### src/rtl/uart_frame_pkg.sv
// Shared types and constants for the UART command-frame sequencer.
// Frame on the wire: SYNC, OPCODE, ARG_HI, ARG_LO, CHK (XOR of the middle three bytes).
package uart_frame_pkg;

  typedef enum logic [2:0] {
    IDLE   = 3'd0,
    OPC    = 3'd1,
    ARG_HI = 3'd2,
    ARG_LO = 3'd3,
    CHK    = 3'd4
  } state_t;

  localparam logic [7:0] SYNC_BYTE_DEF = 8'hA5;
  localparam int         FRAME_BYTES   = 5;

endpackage

### src/rtl/uart_frame_timeout.sv
// Inter-byte watchdog: counts clocks since the last byte while a frame is open.
// o_expire is high for one cycle, on the cycle the count reaches TIMEOUT_CLKS-1 with no byte present.
module uart_frame_timeout #(
  parameter int TIMEOUT_CLKS = 10400,
  localparam int TW = $clog2(TIMEOUT_CLKS)
) (
  input  logic clk,
  input  logic rst,
  input  logic i_en,
  input  logic i_clear,
  output logic o_expire
);

  localparam logic [TW-1:0] LAST = TW'(TIMEOUT_CLKS - 1);

  logic [TW-1:0] r_timer;

  // A byte arriving on the expiry cycle suppresses the expiry.
  assign o_expire = i_en & ~i_clear & (r_timer == LAST);

  always_ff @(posedge clk or posedge rst) begin
    if (rst) begin
      r_timer <= '0;
    end else if (!i_en || i_clear || o_expire) begin
      r_timer <= '0;
    end else begin
      r_timer <= r_timer + TW'(1);
    end
  end

endmodule

### src/rtl/uart_frame_ctrl.sv
// Assembles uart_rx bytes into 5-byte command frames, checks the XOR checksum,
// enforces the inter-byte timeout and reports good/errored frames.
module uart_frame_ctrl
  import uart_frame_pkg::*;
#(
  parameter logic [7:0] SYNC_BYTE    = SYNC_BYTE_DEF,
  parameter int         TIMEOUT_CLKS = 10400,
  parameter int         CNT_W        = 8
) (
  input  logic             clk,
  input  logic             rst,
  input  logic [7:0]       rx_data,
  input  logic             rx_valid,
  output logic             cmd_valid,
  output logic [7:0]       cmd_opcode,
  output logic [15:0]      cmd_arg,
  output logic             err_chk,
  output logic             err_timeout,
  output logic             busy,
  output logic [CNT_W-1:0] good_cnt,
  output logic [CNT_W-1:0] err_cnt,
  output logic [2:0]       dbg_state
);

  state_t           r_state;
  state_t           w_state_next;
  logic [7:0]       r_opc;
  logic [7:0]       r_arg_hi;
  logic [7:0]       r_arg_lo;
  logic [7:0]       r_chk_acc;
  logic             r_cmd_valid;
  logic [7:0]       r_cmd_opcode;
  logic [15:0]      r_cmd_arg;
  logic             r_err_chk;
  logic             r_err_timeout;
  logic [CNT_W-1:0] r_good_cnt;
  logic [CNT_W-1:0] r_err_cnt;
  logic             w_busy;
  logic             w_expire;
  logic             w_chk_ok;
  logic             w_chk_bad;

  assign w_busy = (r_state != IDLE);

  uart_frame_timeout #(
    .TIMEOUT_CLKS(TIMEOUT_CLKS)
  ) u_timeout (
    .clk     (clk),
    .rst     (rst),
    .i_en    (w_busy),
    .i_clear (rx_valid),
    .o_expire(w_expire)
  );

  always_ff @(posedge clk or posedge rst) begin
    if (rst) begin
      r_state <= IDLE;
    end else begin
      r_state <= w_state_next;
    end
  end

  // SYNC is only special in IDLE; inside a frame it is ordinary payload.
  always_comb begin
    w_state_next = r_state;
    if (w_expire) begin
      w_state_next = IDLE;
    end else if (rx_valid) begin
      case (r_state)
        IDLE:    if (rx_data == SYNC_BYTE) w_state_next = OPC;
        OPC:     w_state_next = ARG_HI;
        ARG_HI:  w_state_next = ARG_LO;
        ARG_LO:  w_state_next = CHK;
        CHK:     w_state_next = IDLE;
        default: w_state_next = IDLE;
      endcase
    end
  end

  always_comb begin
    w_chk_ok  = 1'b0;
    w_chk_bad = 1'b0;
    if (r_state == CHK && rx_valid) begin
      if (rx_data == r_chk_acc) w_chk_ok  = 1'b1;
      else                      w_chk_bad = 1'b1;
    end
  end

  always_ff @(posedge clk or posedge rst) begin
    if (rst) begin
      r_opc     <= '0;
      r_arg_hi  <= '0;
      r_arg_lo  <= '0;
      r_chk_acc <= '0;
    end else if (w_expire) begin
      r_opc     <= '0;
      r_arg_hi  <= '0;
      r_arg_lo  <= '0;
      r_chk_acc <= '0;
    end else if (rx_valid) begin
      case (r_state)
        OPC: begin
          r_opc     <= rx_data;
          r_chk_acc <= rx_data;
        end
        ARG_HI: begin
          r_arg_hi  <= rx_data;
          r_chk_acc <= r_chk_acc ^ rx_data;
        end
        ARG_LO: begin
          r_arg_lo  <= rx_data;
          r_chk_acc <= r_chk_acc ^ rx_data;
        end
        default: ;
      endcase
    end
  end

  // Decoded fields only move together with the cmd_valid strobe.
  always_ff @(posedge clk or posedge rst) begin
    if (rst) begin
      r_cmd_valid   <= 1'b0;
      r_err_chk     <= 1'b0;
      r_err_timeout <= 1'b0;
      r_cmd_opcode  <= '0;
      r_cmd_arg     <= '0;
      r_good_cnt    <= '0;
      r_err_cnt     <= '0;
    end else begin
      r_cmd_valid   <= w_chk_ok;
      r_err_chk     <= w_chk_bad;
      r_err_timeout <= w_expire;
      if (w_chk_ok) begin
        r_cmd_opcode <= r_opc;
        r_cmd_arg    <= {r_arg_hi, r_arg_lo};
        r_good_cnt   <= r_good_cnt + CNT_W'(1);
      end
      if (w_chk_bad || w_expire) begin
        r_err_cnt <= r_err_cnt + CNT_W'(1);
      end
    end
  end

  assign cmd_valid   = r_cmd_valid;
  assign cmd_opcode  = r_cmd_opcode;
  assign cmd_arg     = r_cmd_arg;
  assign err_chk     = r_err_chk;
  assign err_timeout = r_err_timeout;
  assign busy        = w_busy;
  assign good_cnt    = r_good_cnt;
  assign err_cnt     = r_err_cnt;
  assign dbg_state   = r_state;

endmodule

### config.mk
export PLATFORM = asap7
export DESIGN_NAME = uart_frame_ctrl
export DESIGN_NICKNAME = d
export VERILOG_FILES = /design/src/rtl/uart_frame_pkg.sv /design/src/rtl/uart_frame_timeout.sv /design/src/rtl/uart_frame_ctrl.sv
export SDC_FILE = /design/constraint.sdc
export NUM_CORES = 1
export LEC_CHECK = 0
export BUFFER_PORTS_ARGS = -buffer_cell BUFx3_ASAP7_75t_R
export CORE_UTILIZATION = 40
export CORNER = TC
export DETAILED_ROUTE_END_ITERATION = 7
export HOLD_SLACK_MARGIN = 5.0
export PLACE_DENSITY = 0.73
export SLEW_MARGIN = 20
export SYNTH_ARGS = -nofsm -noshare
export SYNTH_HDL_FRONTEND = slang
export SYNTH_HIERARCHICAL = 1
export SYNTH_MINIMUM_KEEP_SIZE = 0
export SYNTH_SLANG_ARGS = --single-unit
### constraint.sdc
# times in ps, capacitances in fF
create_clock -name clk -period 410 [get_ports clk]
set_input_delay 61.5 -clock clk [delete_from_list [all_inputs] [get_ports clk]]
set_output_delay 61.5 -clock clk [all_outputs]
set_load 2 [all_outputs]
### asap7_excerpts/config.mk
# Excerpt of asap7/config.mk
# The design's config.mk overrides what is set with ?=.
export DONT_USE_CELLS          = *x1p*_ASAP7* *xp*_ASAP7*
export DONT_USE_CELLS          += SDF* ICG*
export MIN_ROUTING_LAYER       ?= M2
export MIN_CLK_ROUTING_LAYER   ?= M4
export MAX_ROUTING_LAYER       ?= M7
### asap7_excerpts/tech.lef
# Excerpt of asap7/lef/asap7_tech_1x_201209.lef
LAYER M1
  TYPE ROUTING ;
  DIRECTION VERTICAL ;
  PITCH 0.036 ;
  WIDTH 0.018 ;
END M1
LAYER M2
  TYPE ROUTING ;
  DIRECTION HORIZONTAL ;
  WIDTH 0.018 ;
  PITCH 0.045 0.036 ;
END M2
LAYER M3
  TYPE ROUTING ;
  DIRECTION VERTICAL ;
  PITCH 0.036 ;
  WIDTH 0.018 ;
END M3
LAYER M4
  TYPE ROUTING ;
  DIRECTION HORIZONTAL ;
  PITCH 0.048 ;
  WIDTH 0.024 ;
END M4
LAYER M5
  TYPE ROUTING ;
  DIRECTION VERTICAL ;
  PITCH 0.048 ;
  WIDTH 0.024 ;
END M5
LAYER M6
  TYPE ROUTING ;
  DIRECTION HORIZONTAL ;
  PITCH 0.064 ;
  WIDTH 0.032 ;
END M6
LAYER M7
  TYPE ROUTING ;
  DIRECTION VERTICAL ;
  PITCH 0.064 ;
  WIDTH 0.032 ;
  TYPE ROUTING ;
  DIRECTION VERTICAL ;
END M7
# Excerpt of asap7/lef/asap7sc7p5t_28_R_1x_220121a.lef
SITE asap7sc7p5t
  CLASS CORE ;
  SIZE 0.054 BY 0.270 ;
END asap7sc7p5t
### asap7_excerpts/setRC.tcl
# Excerpt of asap7/setRC.tcl
# Resistance in kohm and capacitance in fF, per um of wire. Final timing uses extracted values instead.
set_layer_rc -layer M2 -resistance 4.62311E-02 -capacitance 1.84542E-01
set_layer_rc -layer M3 -resistance 3.63251E-02 -capacitance 1.53955E-01
set_layer_rc -layer M4 -resistance 2.03083E-02 -capacitance 1.89434E-01
set_layer_rc -layer M5 -resistance 1.93005E-02 -capacitance 1.71593E-01
set_layer_rc -layer M6 -resistance 1.18619E-02 -capacitance 1.76146E-01
set_layer_rc -layer M7 -resistance 1.25311E-02 -capacitance 1.47030E-01
set_wire_rc -signal -resistance 3.23151E-02 -capacitance 1.73323E-01
set_wire_rc -clock -resistance 5.13971E-02 -capacitance 1.44549E-01
### asap7_excerpts/cells.lib
/* Parts of the Liberty data used for synthesis and timing (excerpt, values as in the source). It
   holds, for a selection of cell families, the type with the most total area after synthesis (run
   1). It also covers part of the worst setup path after synthesis (run 1). Delay tables are given
   for some arcs of that path, cut to the rows and columns near its slews and loads. Of an arc's
   conditions, only those that set its delay on the path are kept. All files have the units and
   conditions of the first. Other cells, attributes and tables are omitted. */
/* asap7/lib/NLDM/asap7sc7p5t_AO_RVT_TT_nldm_211120.lib.gz */
library (asap7sc7p5t_AO_RVT_TT_nldm_211120) {
  delay_model : table_lookup;
  capacitive_load_unit (1,ff);
  leakage_power_unit : "1pW";
  time_unit : "1ps";
  voltage_unit : "1V";
  nom_temperature : 25;
  nom_voltage : 0.7;
  operating_conditions (PVT_0P7V_25C) {
    process : 1;
    temperature : 25;
    voltage : 0.7;
  }
  lu_table_template (delay_template_7x7_x1) {
    variable_1 : input_net_transition;
    variable_2 : total_output_net_capacitance;
  }
  cell (AO21x1_ASAP7_75t_R) {
    area : 0.08748;
    pin (Y) {
      direction : output;
      function : "(A1 * A2) + (B)";
      timing () {
        related_pin : "B";
        timing_sense : positive_unate;
        timing_type : combinational;
        when : "(!A1 * A2)";
        cell_fall (delay_template_7x7_x1) {
          index_1 ("5, 10, 20");
          index_2 ("0.72, 1.44");
          values ( \
            "20.81, 23.8612", \
            "22.0584, 25.1099", \
            "24.6174, 27.6486" \
          );
        }
      }
    }
    pin (A1) {
      direction : input;
      capacitance : 0.556025;
    }
    pin (A2) {
      direction : input;
      capacitance : 0.57002;
    }
    pin (B) {
      direction : input;
      capacitance : 0.570737;
    }
  }
  cell (AOI21x1_ASAP7_75t_R) {
    area : 0.11664;
    leakage_power () {
      value : 126.959;
    }
    pin (Y) {
      direction : output;
      function : "(!A1 * !B) + (!A2 * !B)";
    }
    pin (A1) {
      direction : input;
      capacitance : 1.11252;
    }
    pin (A2) {
      direction : input;
      capacitance : 0.963289;
    }
    pin (B) {
      direction : input;
      capacitance : 1.13437;
    }
  }
}
/* asap7/lib/NLDM/asap7sc7p5t_SEQ_RVT_TT_nldm_220123.lib */
library (asap7sc7p5t_SEQ_RVT_TT_nldm_220123) {
  lu_table_template (delay_template_7x7) {
    variable_1 : input_net_transition;
    variable_2 : total_output_net_capacitance;
  }
  cell (DFFASRHQNx1_ASAP7_75t_R) {
    area : 0.37908;
    leakage_power () {
      value : 288.555;
    }
    pin (QN) {
      direction : output;
      function : "IQN";
      timing () {
        related_pin : "CLK";
        timing_sense : non_unate;
        timing_type : rising_edge;
        cell_fall (delay_template_7x7) {
          index_1 ("5, 10");
          index_2 ("1.44, 2.88, 5.76, 11.52");
          values ( \
            "58.133, 67.2161, 80.6453, 102.26", \
            "59.8579, 68.9454, 82.3745, 103.994" \
          );
        }
      }
    }
    pin (CLK) {
      direction : input;
      capacitance : 0.462899;
    }
    pin (D) {
      direction : input;
      capacitance : 0.561679;
    }
    pin (RESETN) {
      direction : input;
      capacitance : 0.73979;
    }
    pin (SETN) {
      direction : input;
      capacitance : 1.07945;
    }
    ff (IQN,IQNN) {
      clear : "!SETN";
      clocked_on : "CLK";
      next_state : "!D";
      preset : "!RESETN";
    }
  }
}
/* asap7/lib/NLDM/asap7sc7p5t_SIMPLE_RVT_TT_nldm_211120.lib.gz */
library (asap7sc7p5t_SIMPLE_RVT_TT_nldm_211120) {
  lu_table_template (delay_template_7x7_x1) {
    variable_1 : input_net_transition;
    variable_2 : total_output_net_capacitance;
  }
  cell (AND2x2_ASAP7_75t_R) {
    area : 0.08748;
    leakage_power () {
      value : 149.786;
    }
    pin (Y) {
      direction : output;
      function : "(A * B)";
    }
    pin (A) {
      direction : input;
      capacitance : 0.483326;
    }
    pin (B) {
      direction : input;
      capacitance : 0.526322;
    }
  }
  cell (NAND2x1_ASAP7_75t_R) {
    area : 0.08748;
    pin (Y) {
      direction : output;
      function : "(!A) + (!B)";
      timing () {
        related_pin : "A";
        timing_sense : negative_unate;
        timing_type : combinational;
        cell_rise (delay_template_7x7_x1) {
          index_1 ("10, 20, 40");
          index_2 ("5.76, 11.52, 23.04");
          values ( \
            "32.3863, 55.2153, 100.62", \
            "36.0576, 58.8838, 104.254", \
            "43.7216, 66.2966, 111.945" \
          );
        }
      }
    }
    pin (A) {
      direction : input;
      capacitance : 0.990183;
    }
    pin (B) {
      direction : input;
      capacitance : 0.990331;
    }
  }
  cell (NOR2x1_ASAP7_75t_R) {
    area : 0.08748;
    pin (Y) {
      direction : output;
      function : "(!A * !B)";
      timing () {
        related_pin : "B";
        timing_sense : negative_unate;
        timing_type : combinational;
        cell_fall (delay_template_7x7_x1) {
          index_1 ("20, 40");
          index_2 ("0.72, 1.44, 2.88");
          values ( \
            "11.6821, 14.8341, 19.867", \
            "15.2783, 19.5744, 26.2043" \
          );
        }
      }
    }
    pin (A) {
      direction : input;
      capacitance : 1.00136;
    }
    pin (B) {
      direction : input;
      capacitance : 1.01718;
    }
  }
  cell (OR3x1_ASAP7_75t_R) {
    area : 0.08748;
    pin (Y) {
      direction : output;
      function : "(A) + (B) + (C)";
      timing () {
        related_pin : "A";
        timing_sense : positive_unate;
        timing_type : combinational;
        cell_fall (delay_template_7x7_x1) {
          index_1 ("40, 80");
          index_2 ("0.72, 1.44, 2.88, 5.76");
          values ( \
            "35.1281, 38.7962, 44.7739, 55.0552", \
            "43.2963, 47.0516, 53.1983, 63.8639" \
          );
        }
      }
    }
    pin (A) {
      direction : input;
      capacitance : 0.591509;
    }
    pin (B) {
      direction : input;
      capacitance : 0.553062;
    }
    pin (C) {
      direction : input;
      capacitance : 0.553348;
    }
  }
}
# Word level (Yosys, flattened, before mapping)
# Cells that the tools add are included.
word_totals:
  regBits: 92
  in_bits: 11
  out_inout_bits: 47
  word_cells: 67
op_classes:
  addsub: 3
  n_eq_ne: 8
  mux: 21
  bitwise_logic: 4
  n_reduce_logical: 18
op_table:
  columns: ["operator", "n"]
  rows:
  - ["$mux W8", 11]
  - ["$add A8 B1 Y8 const B", 2]
  - ["$pmux W8 S2", 1]
  - ["$add A14 B1 Y14 const B", 1]
  - ["$eq A14 B14 Y1 const B", 1]
  - ["$mux W14", 1]
  - ["$pmux W3 S4", 1]
  - ["$reduce_and A2 Y1", 5]
  - ["$mux W3", 3]
  - ["$eq A8 B8 Y1", 1]
  - ["$eq A8 B8 Y1 const B", 1]
  - ["$reduce_bool A2 Y1", 4]
  - ["$xor A8 B8 Y8", 1]
  - ["$eq A3 B2 Y1 const B", 2]
  - ["$reduce_bool A3 Y1", 2]
  - ["$mux W1", 4]
  - ["$eq A3 B1 Y1 const B", 1]
  - ["$eq A3 B3 Y1 const B", 1]
  - ["$logic_not A3 Y1", 1]
  - ["$logic_or A1 B1 Y1", 3]
  - ["$ne A3 B2 Y1 const B", 1]
  - ["$and A1 B1 Y1", 2]
  - ["$reduce_or A2 Y1", 1]
  - ["$logic_and A1 B1 Y1", 1]
  - ["2 further kinds", 2]

# Longest topological paths before layout
# Gate-level depths: netlist (run 1).
depth:
  word_depth: 5
  depth_mapped: 12
  ltp_nobuf: 9

# Cells and area by module
# Netlist (run 1), hierarchy kept.
by_module_without_submodules:
  columns: ["module", "instances", "cells_each", "area_each_um2", "seq_area_each_um2"]
  rows:
  - ["uart_frame_ctrl", 1, 398, 60.040, 29.568]
  - ["uart_frame_timeout", 1, 73, 10.745, 5.307]

# Worst setup path before layout (run 1)
# No wires, ideal clock.
synth_timing:
  path_kind: "reg2reg"
  startpoint: "register u_timeout.r_timer[0]"
  endpoint: "register r_arg_hi[0]"
  setup_ps: 8.5
  arrival_ps: 397.7
  required_ps: 401.5
  path_slack_ps: 3.8
  path_stages_with_launch: 11
  path_buffers: 2
  synth_period_minus_slack_ps: 406.2
  path_cell_list: "DFFASRHQNx1 OR3x1 OR3x1 OR5x1 NOR3x1 BUFx2 INVx1 NAND2x1 BUFx3 NOR2x1 AO21x1"
synth_via:
  elab_chain_len: 4
  elab_cells_between_ends: 6
synth_rtl:
  columns: ["item", "line", "source"]
  rows:
  - ["start: declaration", "uart_frame_timeout.sv:16", "logic [TW-1:0] r_timer;"]
  - ["start signal: assignment", "uart_frame_timeout.sv:27", "r_timer <= r_timer + TW'(1);"]
  - ["$eq A14 B14 Y1 (*)", "uart_frame_timeout.sv:19", "assign o_expire = i_en & ~i_clear & (r_timer == LAST);"]
  - ["$and A1 B1 Y1 (*)", "uart_frame_timeout.sv:19", null]
  - ["named net w_expire", "uart_frame_ctrl.sv:39", "logic w_expire;"]
  - ["$reduce_bool A2 Y1 (no source line)", null, null]
  - ["$reduce_and A2 Y1 (no source line)", null, null]
  - ["end signal: assignment", "uart_frame_ctrl.sv:107", "r_arg_hi <= rx_data;"]
  - ["end: declaration", "uart_frame_ctrl.sv:28", "logic [7:0] r_arg_hi;"]
# The timed path passes the listed nets; every way through them passes the cells marked *.
# A chain may end at the register's enable or synchronous reset.

# Worst setup path in the final report (run 1)
layout_timing:
  startpoint: "register u_timeout.r_timer[2]"
  endpoint: "register r_chk_acc[7]"
layout_via:
  elab_chain_len: 4
  elab_cells_between_ends: 6
layout_rtl:
  columns: ["item", "line", "source"]
  rows:
  - ["$eq A14 B14 Y1 (*)", "uart_frame_timeout.sv:19", null]
  - ["$and A1 B1 Y1 (*)", "uart_frame_timeout.sv:19", null]
  - ["named net w_expire", "uart_frame_ctrl.sv:39", null]
  - ["$reduce_bool A3 Y1 (no source line) or $reduce_bool A2 Y1 (tied branches)", null, null]
  - ["$reduce_and A2 Y1 (no source line)", null, null]
  - ["end signal: assignment", "uart_frame_ctrl.sv:104", "r_chk_acc <= rx_data;"]
  - ["end signal: assignment", "uart_frame_ctrl.sv:108", "r_chk_acc <= r_chk_acc ^ rx_data;"]
  - ["end signal: assignment", "uart_frame_ctrl.sv:112", "r_chk_acc <= r_chk_acc ^ rx_data;"]
  - ["end: declaration", "uart_frame_ctrl.sv:30", "logic [7:0] r_chk_acc;"]
# Marked as above.

# The excerpt's cells in the synthesized netlist (run 1)
synth_cells_by_type:
  columns: ["cell_type", "n", "total_area_um2"]
  rows:
  - ["DFFASRHQNx1", 92, 34.875]
  - ["AND2x2", 39, 3.412]
  - ["AOI21x1", 25, 2.916]
  - ["NAND2x1", 29, 2.537]
  - ["AO21x1", 28, 2.449]
  - ["NOR2x1", 22, 1.925]
  - ["OR3x1", 15, 1.312]
  - ["types not in the excerpt (34)", 221, 21.360]
  - ["all cells", 471, 70.786]

# Worst setup path after synthesis (run 1), arc by arc
# No wires, ideal clock.
synth_launch:
  path_kind: "reg2reg"
  launch_clk_at_ps: 0.0
synth_arcs:
  columns: ["cell_type", "arc", "edge_in_out", "input_slew_ps", "load_fF", "arc_delay_ps", "t_out_ps"]
  rows:
  - ["DFFASRHQNx1", "CLK -> QN", "rise -> fall", 0.0, 3.59, 68.8, 68.8]
  - ["OR3x1", "A -> Y", "fall -> fall", 42.7, 2.65, 44.4, 113.2]
  - ["OR3x1", "B -> Y", "fall -> fall", 25.2, 1.35, 35.3, 148.5]
  - ["OR5x1", "C -> Y", "fall -> fall", 16.8, 1.24, 48.8, 197.2]
  - ["NOR3x1", "C -> Y", "fall -> rise", 20.2, 1.10, 17.4, 214.6]
  - ["BUFx2", "A -> Y", "rise -> rise", 25.6, 6.65, 34.9, 249.5]
  - ["INVx1", "A -> Y", "rise -> fall", 32.9, 4.74, 28.9, 278.4]
  - ["NAND2x1", "A -> Y", "fall -> rise", 37.2, 6.73, 46.5, 324.8]
  - ["BUFx3", "A -> Y", "rise -> rise", 68.1, 6.48, 38.4, 363.2]
  - ["NOR2x1", "B -> Y", "rise -> fall", 24.5, 0.57, 11.8, 375.0]
  - ["AO21x1", "B -> Y", "fall -> fall", 14.9, 0.56, 22.6, 397.7]
synth_capture:
  arrival_ps: 397.7
  required_ps: 401.5
  path_slack_ps: 3.8

==> impl_metrics.csv, run 1 <==
group,metric,value,unit
outcome,status,"completed",
drt,drc,0,
setup_path,cp.required,460,ps
timing,finalCriticalPeriod,394,ps
cts,clk_latency,68,ps
synth,ys_ff_latch,92,
place,portBuffers,57,
cts,path_clk_slew,30,ps
synth,synth_top_area_frac,0.493,
synth,yosys.cell_types.count,41,
timing,skew,5.24,ps
grt,track_usage,0.0681,
layout,multi_input_area,29.9,µm²
drt,wl_per_cell,1.76,µm
timing,setup_viol,0,
synth,synth_area_leaders,"DFFASRHQNx1, AND2x2, AOI21x1",
timing,rsz0062_at_grt,"false",
layout,area_growth,17.6,%
drt,drt-total-wl,1260,µm
layout,final_nets,626,
place,gp_congestion,0.567,
synth,synth_comb_area_leader,"simple AND/OR/NAND/NOR gates",
drt,antenna_left,0,
grt,grt_pass1_vias,4193,
grt,overflow,0,
cts,cts_max_level,3,
synth,syn-instance-count,471,
synth,synth-xor-area-share,0.0550,
setup_path,end_kind,"flip-flop",
floorplanning,fp.dieArea,234,µm²
setup_path,crit_type,"reg2reg",
grt,grt_start_max_net_pins,79,
cts,cts_setup_buffers,0,
place,dp_slack,18.6,ps
power_and_ir_drop,power_density,9740,nW/µm²
floorplanning,rows,48,
drt,via_count,4599,
cts,cts-root-buf,"BUFx4",
floorplanning,die_width,15.3,µm
timing,tightest_slew,229,ps
drt,dr.pass1.iters,4,
synth,yosys_warnings,33,
layout,antenna_cells,0,
timing,fin_ws,15.6,ps
hold_path,min_path_type,"in2async",
place,hpwl,925,µm
cts,clkSinkCount,92,
synth,ys_seq_area_frac,0.493,
synth,synth_top_area_cell,"DFFASRHQNx1",
synth,netlist_area,70.8,µm²
timing,relSlewSlack,0.284,
place,dp_cells,700,
setup_path,ff2ff_path_depth,9,
floorplanning,core,171,µm²
synth,ys_async_sr_fraction,1.00,
grt,grt_pass1_wl,2050,µm
synth,synthAdderAreaFrac,0,
timing,drv_slew,0,
timing,fin_tns_setup,0,ps
cts,cts_buffers,9,
cts,cts_tree,"built",
drt,drtIter0Drc,99,
synth,synth_area_per_cell,0.150,µm²
layout,final-seq-area,34.9,µm²
floorplanning,die_y,15.3,µm
setup_path,startpoint_type,"flip-flop",
synth,synth-simple-area-share,0.218,
synth,synth-main-ff-cell,"DFFASRHQNx1",
run,maxCapViolCount,0,
layout,drive_above_1_share,0.306,
timing,finalHoldViolCount,0,
setup_path,cp_max_fo,8,
floorplanning,ios,58,
floorplanning,initial_core_util,0.413,
drt,vias_per_cell,6.42,
timing,fmax,2540,MHz
layout,final_cell_count_no_fill,716,
setup_path,worstPathArrival,444,ps
timing,post-route-period-util,0.962,
layout,fillers,839,
timing,whs,7.12,ps
power_and_ir_drop,power.leakage,63.6,nW
synth,synth_compound_area_frac,0.149,
cts,clk_path_buf_depth,2,
power_and_ir_drop,peakVddDrop,3160,µV
[where the power goes]
| group | internal (mW) | total [mW] | switching [mW] |
|---|---|---|---|
| clock | 0.0597 | 0.161 | 0.101 |
| sequential | 0.303 | 0.359 | 0.0560 |
| combinational | 0.153 | 0.291 | 0.138 |
| total | 0.516 | 0.811 | 0.295 |
[synthesized netlist by cell type, drive strengths merged (8+ instances only)]
library cell,instances
AND2,40
AND3,21
AO21,28
AOI21,25
BUF,27
DFFASRHQN,92
INV,67
NAND2,29
NOR2,24
OA21,8
OA211,14
OR3,16
OR4,8
OR5,8
XNOR2,16
XOR2,8
[final cells by class]
class,count,share of cell area
multi-input cells,283,0.359
inverters,67,0.0364
tie cells,92,0.0484
clock inverters,6,0.0145
repair buffers,70,0.0750
flip-flops and latches,92,0.419
clock buffers,10,0.0135
well taps,96,0.0336
[final timing paths]
path                                                startpoint                        end  slack [ps]
max in group asynchronous                                  rst      err_timeout$_DFF_PP0_         330
worst min register to register            r_opc[7]$_DFFE_PP0P_  cmd_opcode[7]$_DFFE_PP0P_          55
min in group clk                                    rx_data[1]    r_arg_lo[1]$_DFFE_PP0P_          26
worst max-delay path            u_timeout/r_timer[2]$_DFF_PP0_   r_chk_acc[7]$_DFFE_PP0P_          16
worst min-delay path                                       rst   dbg_state[0]$_DFFE_PP0P_           7
worst max register to register  u_timeout/r_timer[2]$_DFF_PP0_   r_chk_acc[7]$_DFFE_PP0P_          16
[flip-flops by register name, summed over array words and instances, names as in the netlist]
register and count:
dbg_state 3, r_opc 8, cmd_arg 16, cmd_opcode 8, r_arg_hi 8, err_timeout 1
err_cnt 8, err_chk 1, r_chk_acc 8, u_timeout/r_timer 14, good_cnt 8, cmd_valid 1
r_arg_lo 8
[layer usage]
layer,part of all wire,wire (µm),global-route usage,vias to the layer above
M1,-,-,-,1733
M2,0.38,481,0.154,2583
M3,0.49,621,0.134,236
M4,0.084,106,0.0233,47
M5,0.038,48,0.0238,0
M6,0,0,0,0
M7,0,0,0,-
[cells by family (layout without fill, tap and decap cells)]
group	after synthesis	count (layout)
compound gates	95	95
buf+inv	94	153
simple gates	164	164
xor+xnor	24	24
flops	92	92
other cells	2	92
[through the flow]
stage          cell area [µm²]  utilization  total power [mW]
3_5_place_dp              80.9        0.472             0.656
3_3_place_gp              80.9        0.472             0.649
4_1_cts                   83.2        0.485             0.813
2_1_floorplan             74.7            -             0.620
5_1_grt                   83.2        0.485             0.838
6_report                  83.2        0.485             0.811
[cells in the final DEF (no fill, tap or decap), types with 9 or more instances in the layout]
| cell type | n |
|---|---|
| NAND2x1 | 29 |
| OA211x2 | 14 |
| AND2x2 | 39 |
| DFFASRHQNx1 | 92 |
| AND3x1 | 20 |
| AOI21x1 | 25 |
| AO21x1 | 28 |
| NOR2x1 | 22 |
| TIEHIx1 | 92 |
| BUFx3 | 68 |
| OR3x1 | 15 |
| INVx1 | 62 |
| XNOR2x2 | 13 |
| BUFx4 | 9 |
[critical path, cell delays in order (launching register included)]
cell and delay, ps:
DFFASRHQNx1 73, OR3x1 44, OR3x1 37, OR5x1 50
NOR3x1 21, BUFx3 33, AO21x1 47, AND3x1 32
AO21x1 16, AO22x1 22
[timing repair]
action                                  CTS  global route
endpoints found under the setup margin    0             8
gates resized for setup                   0             1
hold buffers                              0             0
Power figures use the tool's default switching activity.
==> run 2, diff against run 1 <==
- CORE_MARGIN: unset -> 1.5
==> impl_metrics.csv, run 2 (same netlist as run 1, synthesis figures left out) <==
group,metric,value,unit
floorplanning,ios,58,
timing,relSlewSlack,0.461,
cts,cts_setup_buffers,0,
cts,cts_max_level,3,
setup_path,end_kind,"flip-flop",
grt,grt_pass1_wl,2140,µm
floorplanning,die_width,16.3,µm
power_and_ir_drop,power.leakage,63.6,nW
layout,final_cell_count_no_fill,716,
layout,largest_reg_flops,16,
run,maxCapViolCount,0,
layout,final_nets,626,
drt,drt-total-wl,1310,µm
place,placed_cell_area,80.9,µm²
grt,track_usage,0.0613,
cts,hold_buffers,0,
grt,grt_pass1_vias,4202,
cts,clkSinkCount,92,
place,dp_cells,700,
setup_path,crit_type,"reg2reg",
drt,drc,0,
grt,grt_busiest_layer,"M2",
floorplanning,initial_core_util,0.411,
cts,cts_buffers,9,
timing,drv_slew,0,
timing,finalCriticalPeriod,393,ps
outcome,status,"completed",
drt,vias_per_cell,6.38,
timing,tightest_slew,173,ps
timing,fin_tns_setup,0,ps
layout,layout_common_cells,"DFFASRHQNx1, TIEHIx1, BUFx3, INVx1, AND2x2",
grt,use_m2,0.143,
grt,grt_start_max_net_pins,44,
grt,m3_usage,0.121,
drt,antenna_left,0,
grt,overflow,0,
place,portBuffers,57,
setup_path,worstPathArrival,440,ps
floorplanning,fp.dieArea,266,µm²
cts,cts_tree,"built",
grt,use_m4,0.0192,
layout,area_growth,16.8,%
drt,drtIter0Drc,166,
cts,clk_latency,67,ps
timing,rsz0062_at_grt,"false",
layout,drive_above_1_share,0.305,
setup_path,cp.required,458,ps
floorplanning,die_y,16.3,µm
cts,path_clk_slew,28,ps
timing,setup_viol,0,
cts,cts-root-buf,"BUFx4",
floorplanning,core,172,µm²
place,gp_congestion,0.530,
cts,ctsResizeCount,0,
setup_path,cp_max_fo,8,
timing,fmax,2550,MHz
floorplanning,rows,48,
timing,finalHoldViolCount,0,
hold_path,min_path_type,"in2async",
setup_path,startpoint_type,"flip-flop",
drt,dr.pass1.iters,3,
layout,antenna_cells,0,
power_and_ir_drop,power_density,9840,nW/µm²
layout,design_area,82.7,µm²
drt,wl_per_cell,1.82,µm
cts,clk_path_buf_depth,2,
drt,via_count,4568,
timing,post-route-period-util,0.958,
timing,skew,5.62,ps
power_and_ir_drop,peakVddDrop,2390,µV
layout,fillers,846,
place,hpwl,956,µm
run 2: changes by cell type in the layout (fill, tap and decap cells not counted), moves of 2 or more:
cell,delta
BUFx10,+2
BUFx2,+2
BUFx6f,-2
CKINVDCx5p33,-2
run 2: per-stage QoR:
step	setup WS (ps)	utilization	hold WS [ps]	power, mW
global route	5.26	0.480	17.6	0.843
floorplan	3.84	-	57.1	0.620
finish	17.3	0.480	17.4	0.813
CTS	19.0	0.480	18.1	0.815
detailed placement	22.8	0.470	59.1	0.654
global placement	31.7	0.470	59.3	0.648
run 2: power by group:
| part | switching (mW) | internal [mW] | total (mW) |
|---|---|---|---|
| Sequential | 0.0564 | 0.303 | 0.360 |
| Combinational | 0.137 | 0.152 | 0.289 |
| Clock | 0.0896 | 0.0754 | 0.165 |
| Total | 0.283 | 0.531 | 0.813 |
run 2: routing by layer:
layer  vias to the layer above  wire [µm]
M7                           -          0
M6                           0          0
M5                           0         33
M4                          44        103
M3                         222        656
M2                        2572        512
M1                        1730          -
run 2: area by class of cell:
type                       count  area (µm²)  share of cell area
tap                           96        2.80              0.0339
multi-input combinational    283        29.9               0.362
tie                           92        4.02              0.0487
clock buffer                  14        1.65              0.0199
timing repair buffer          70        6.24              0.0755
inverter                      67        3.02              0.0365
clock inverter                 2       0.175             0.00212
sequential                    92        34.9               0.422
run 2: path summary, 6_finish.rpt:
| kind | startpoint | cells after the start | slack (ps) | endpoint |
|---|---|---|---|---|
| hold / removal | rst | 2 | 17 | u_timeout/r_timer[7]$_DFF_PP0_ |
| max in group asynchronous | rst | 3 | 262 | cmd_opcode[2]$_DFFE_PP0P_ |
| setup reg to reg | u_timeout/r_timer[1]$_DFF_PP0_ | 9 | 17 | r_chk_acc[7]$_DFFE_PP0P_ |
| setup / recovery | u_timeout/r_timer[1]$_DFF_PP0_ | 9 | 17 | r_chk_acc[7]$_DFFE_PP0P_ |
| hold reg to reg | r_arg_lo[2]$_DFFE_PP0P_ | 1 | 55 | cmd_arg[2]$_DFFE_PP0P_ |
| min in group clk | rx_data[4] | 2 | 30 | r_arg_lo[4]$_DFFE_PP0P_ |
run 2: worst max-delay path, stage by stage (launching register included):
cell	delay (ps)
DFFASRHQNx1	76
OR3x1	46
OR3x1	36
OR5x1	49
NOR3x1	18
BUFx3	31
AO21x1	46
AND3x1	33
AO21x1	16
AO22x1	22
==> run 3, diff against run 2 <==
- SYNTH_HIERARCHICAL: 1 -> unset
- SYNTH_MINIMUM_KEEP_SIZE: 0 -> unset
==> impl_metrics.csv, run 3 <==
group,metric,value,unit
outcome,status,"completed",
timing,fmax,2650,MHz
drt,via_count,4086,
cts,cts_buffers,9,
setup_path,cp_max_fo,33,
setup_path,slowest_delay,84,ps
cts,cts_max_level,3,
layout,layout_common_cells,"DFFASRHQNx1, TIEHIx1, BUFx3, INVx1, NAND2x1",
power_and_ir_drop,power.leakage,54.1,nW
timing,setup_viol,0,
floorplanning,ios,58,
setup_path,crit_chain,"OR4x1 -> OR5x1 -> OR4x1 -> BUFx3 -> OA211x2",
layout,final_nets,558,
drt,drt-total-wl,1160,µm
layout,drive_above_1_share,0.328,
synth,synthAdderAreaFrac,0,
power_and_ir_drop,internal_power,0.492,mW
power_and_ir_drop,swShare,0.362,
setup_path,crit_type,"reg2reg",
synth,netlist_area,63.8,µm²
synth,synth-simple-area-share,0.154,
cts,path_clk_slew,30,ps
power_and_ir_drop,power_density,10100,nW/µm²
floorplanning,die_width,15.6,µm
synth,ys_top_cells_by_count,"DFFASRHQNx1, INVx1, NAND2x1, OA211x2, OA21x2",
drt,dr.pass1.iters,4,
synth,ys_ff_latch,92,
timing,tightest_slew,165,ps
synth,synth-xor-area-share,0.0692,
synth,synth_area_leaders,"DFFASRHQNx1, NAND2x1, OA211x2",
synth,yosys.cell_types.count,24,
drt,vias_per_cell,6.34,
grt,grt_pass1_wl,1910,µm
cts,cts_setup_buffers,0,
setup_path,cp_top_family,"simple AND/OR/NAND/NOR gates",
drt,antenna_left,0,
synth,synth_comb_area_leader,"compound AO/OA/AOI/OAI gates",
timing,skew,5.06,ps
setup_path,crit_path_frequent_cell,"OR4x1",
run,maxCapViolCount,0,
power_and_ir_drop,seqPwrFrac,0.468,
drt,drc,0,
setup_path,crit_path_top_delay_cell,"DFFASRHQNx1",
setup_path,cp.required,471,ps
floorplanning,rows,46,
place,gp_congestion,0.545,
layout,area_growth,19.6,%
cts,hold_buffers,0,
synth,synth_top_area_cell,"DFFASRHQNx1",
timing,finalHoldViolCount,0,
layout,postLayoutCoreUtil,0.489,
hold_path,min_path_type,"in2async",
setup_path,end_kind,"flip-flop",
cts,clk_latency,67,ps
synth,syn-instance-count,400,
timing,fin_tns_setup,0,ps
floorplanning,core,156,µm²
grt,track_usage,0.0601,
power_and_ir_drop,peakVddDrop,2680,µV
timing,finalCriticalPeriod,377,ps
drt,wl_per_cell,1.80,µm
drt,drtIter0Drc,137,
synth,synth_top_area_frac,0.546,
timing,post-route-period-util,0.919,
floorplanning,die_y,15.6,µm
power_and_ir_drop,power_frac_clock,0.197,
layout,design_area,76.3,µm²
synth,synth_area_per_cell,0.160,µm²
timing,drv_slew,0,
layout,largest_reg_flops,16,
setup_path,startpoint_type,"flip-flop",
setup_path,worstPathArrival,438,ps
layout,antenna_cells,0,
floorplanning,initial_core_util,0.409,
place,hpwl,840,µm
floorplanning,fp.dieArea,244,µm²
synth,ys_async_sr_fraction,1.00,
synth,synth_compound_area_frac,0.165,
synth,ys_seq_area_frac,0.546,
power_and_ir_drop,p_sw,0.279,mW
synth,yosys_warnings,1,
cts,cts-root-buf,"BUFx4",
power_and_ir_drop,comb_power_share,0.335,
cts,ctsResizeCount,0,
cts,cts_tree,"built",
place,placed_cell_area,74.7,µm²
cts,clk_path_buf_depth,2,
grt,overflow,0,
timing,rsz0062_at_grt,"false",
grt,grt_pass1_vias,3793,
setup_path,cp.buffers_inverters,1,
synth,yosysMostFrequentCell,"DFFASRHQNx1",
place,portBuffers,57,
timing,relSlewSlack,0.484,
synth,synth-main-ff-cell,"DFFASRHQNx1",
grt,grt_start_max_net_pins,55,
cts,clkSinkCount,92,
-- run 3: cell count changes after synthesis, moves of 7 or more --
cell,before,now
AOI211x1,2,10
AO21x1,28,10
BUFx6f,8,1
NAND2x1,29,54
AOI21x1,25,0
OA211x2,14,33
OA21x2,8,33
NOR2x1,22,1
AND2x2,39,10
AND3x1,20,9
-- run 3: worst paths after layout --
path	from	to	slack (ps)	cells after the start
setup / recovery	u_timeout.r_timer[0]$_DFF_PP0_	r_arg_lo[3]$_DFFE_PP0P_	33	5
hold / removal	rst	u_timeout.r_timer[6]$_DFF_PP0_	23	2
setup reg to reg	u_timeout.r_timer[0]$_DFF_PP0_	r_arg_lo[3]$_DFFE_PP0P_	33	5
hold reg to reg	err_cnt[2]$_DFFE_PP0P_	err_cnt[2]$_DFFE_PP0P_	62	1
max in group asynchronous	rst	good_cnt[0]$_DFFE_PP0P_	276	3
min in group clk	rx_data[1]	r_arg_hi[1]$_DFFE_PP0P_	28	2
-- run 3: power groups by stage --
| stage | Sequential [mW] | Clock (mW) | Combinational [mW] |
|---|---|---|---|
| detailed placement | 0.368 | 0 | 0.259 |
| global placement | 0.367 | 0 | 0.256 |
| global route | 0.366 | 0.163 | 0.274 |
| CTS | 0.361 | 0.155 | 0.260 |
| finish | 0.361 | 0.152 | 0.259 |
| floorplan | 0.360 | 0 | 0.214 |
-- run 3: logic make-up (layout without fill, tap and decap cells) --
group / after synthesis / in the layout
compound gates: 92 / 92
xor+xnor: 27 / 27
buf+inv: 80 / 141
flops: 92 / 92
other cells: 1 / 92
simple gates: 108 / 108
-- run 3: layout make-up --
type / count / area [µm²]
clock inverters: 7 / 0.729
well taps: 92 / 2.68
clock buffers: 9 / 0.919
multi-input cells: 227 / 24.8
repair buffers: 63 / 5.57
flip-flops and latches: 92 / 34.9
tie cells: 92 / 4.02
fillers: 754 / 79.9
inverters: 62 / 2.76
-- run 3: metrics by stage --
| stage | power (mW) | std cells | hold WS (ps) | setup WS [ps] |
|---|---|---|---|---|
| final | 0.771 | 644 | 23.1 | 33.2 |
| after global routing | 0.803 | 644 | 21.7 | 20.1 |
| after CTS | 0.776 | 644 | 25.4 | 38.2 |
| after detailed placement | 0.627 | 628 | 63.0 | 44.5 |
| after global placement | 0.623 | 628 | 62.1 | 52.5 |
| after floorplan | 0.574 | 491 | 59.9 | 81.9 |
-- run 3: layer usage --
metal,wire length (µm),vias to the layer above,track usage,share of wire
M7,0,-,0,0
M6,0,0,0,0
M5,39,0,0.0229,0.034
M4,117,41,0.0208,0.10
M3,565,246,0.114,0.49
M2,439,2286,0.138,0.38
M1,-,1513,-,-
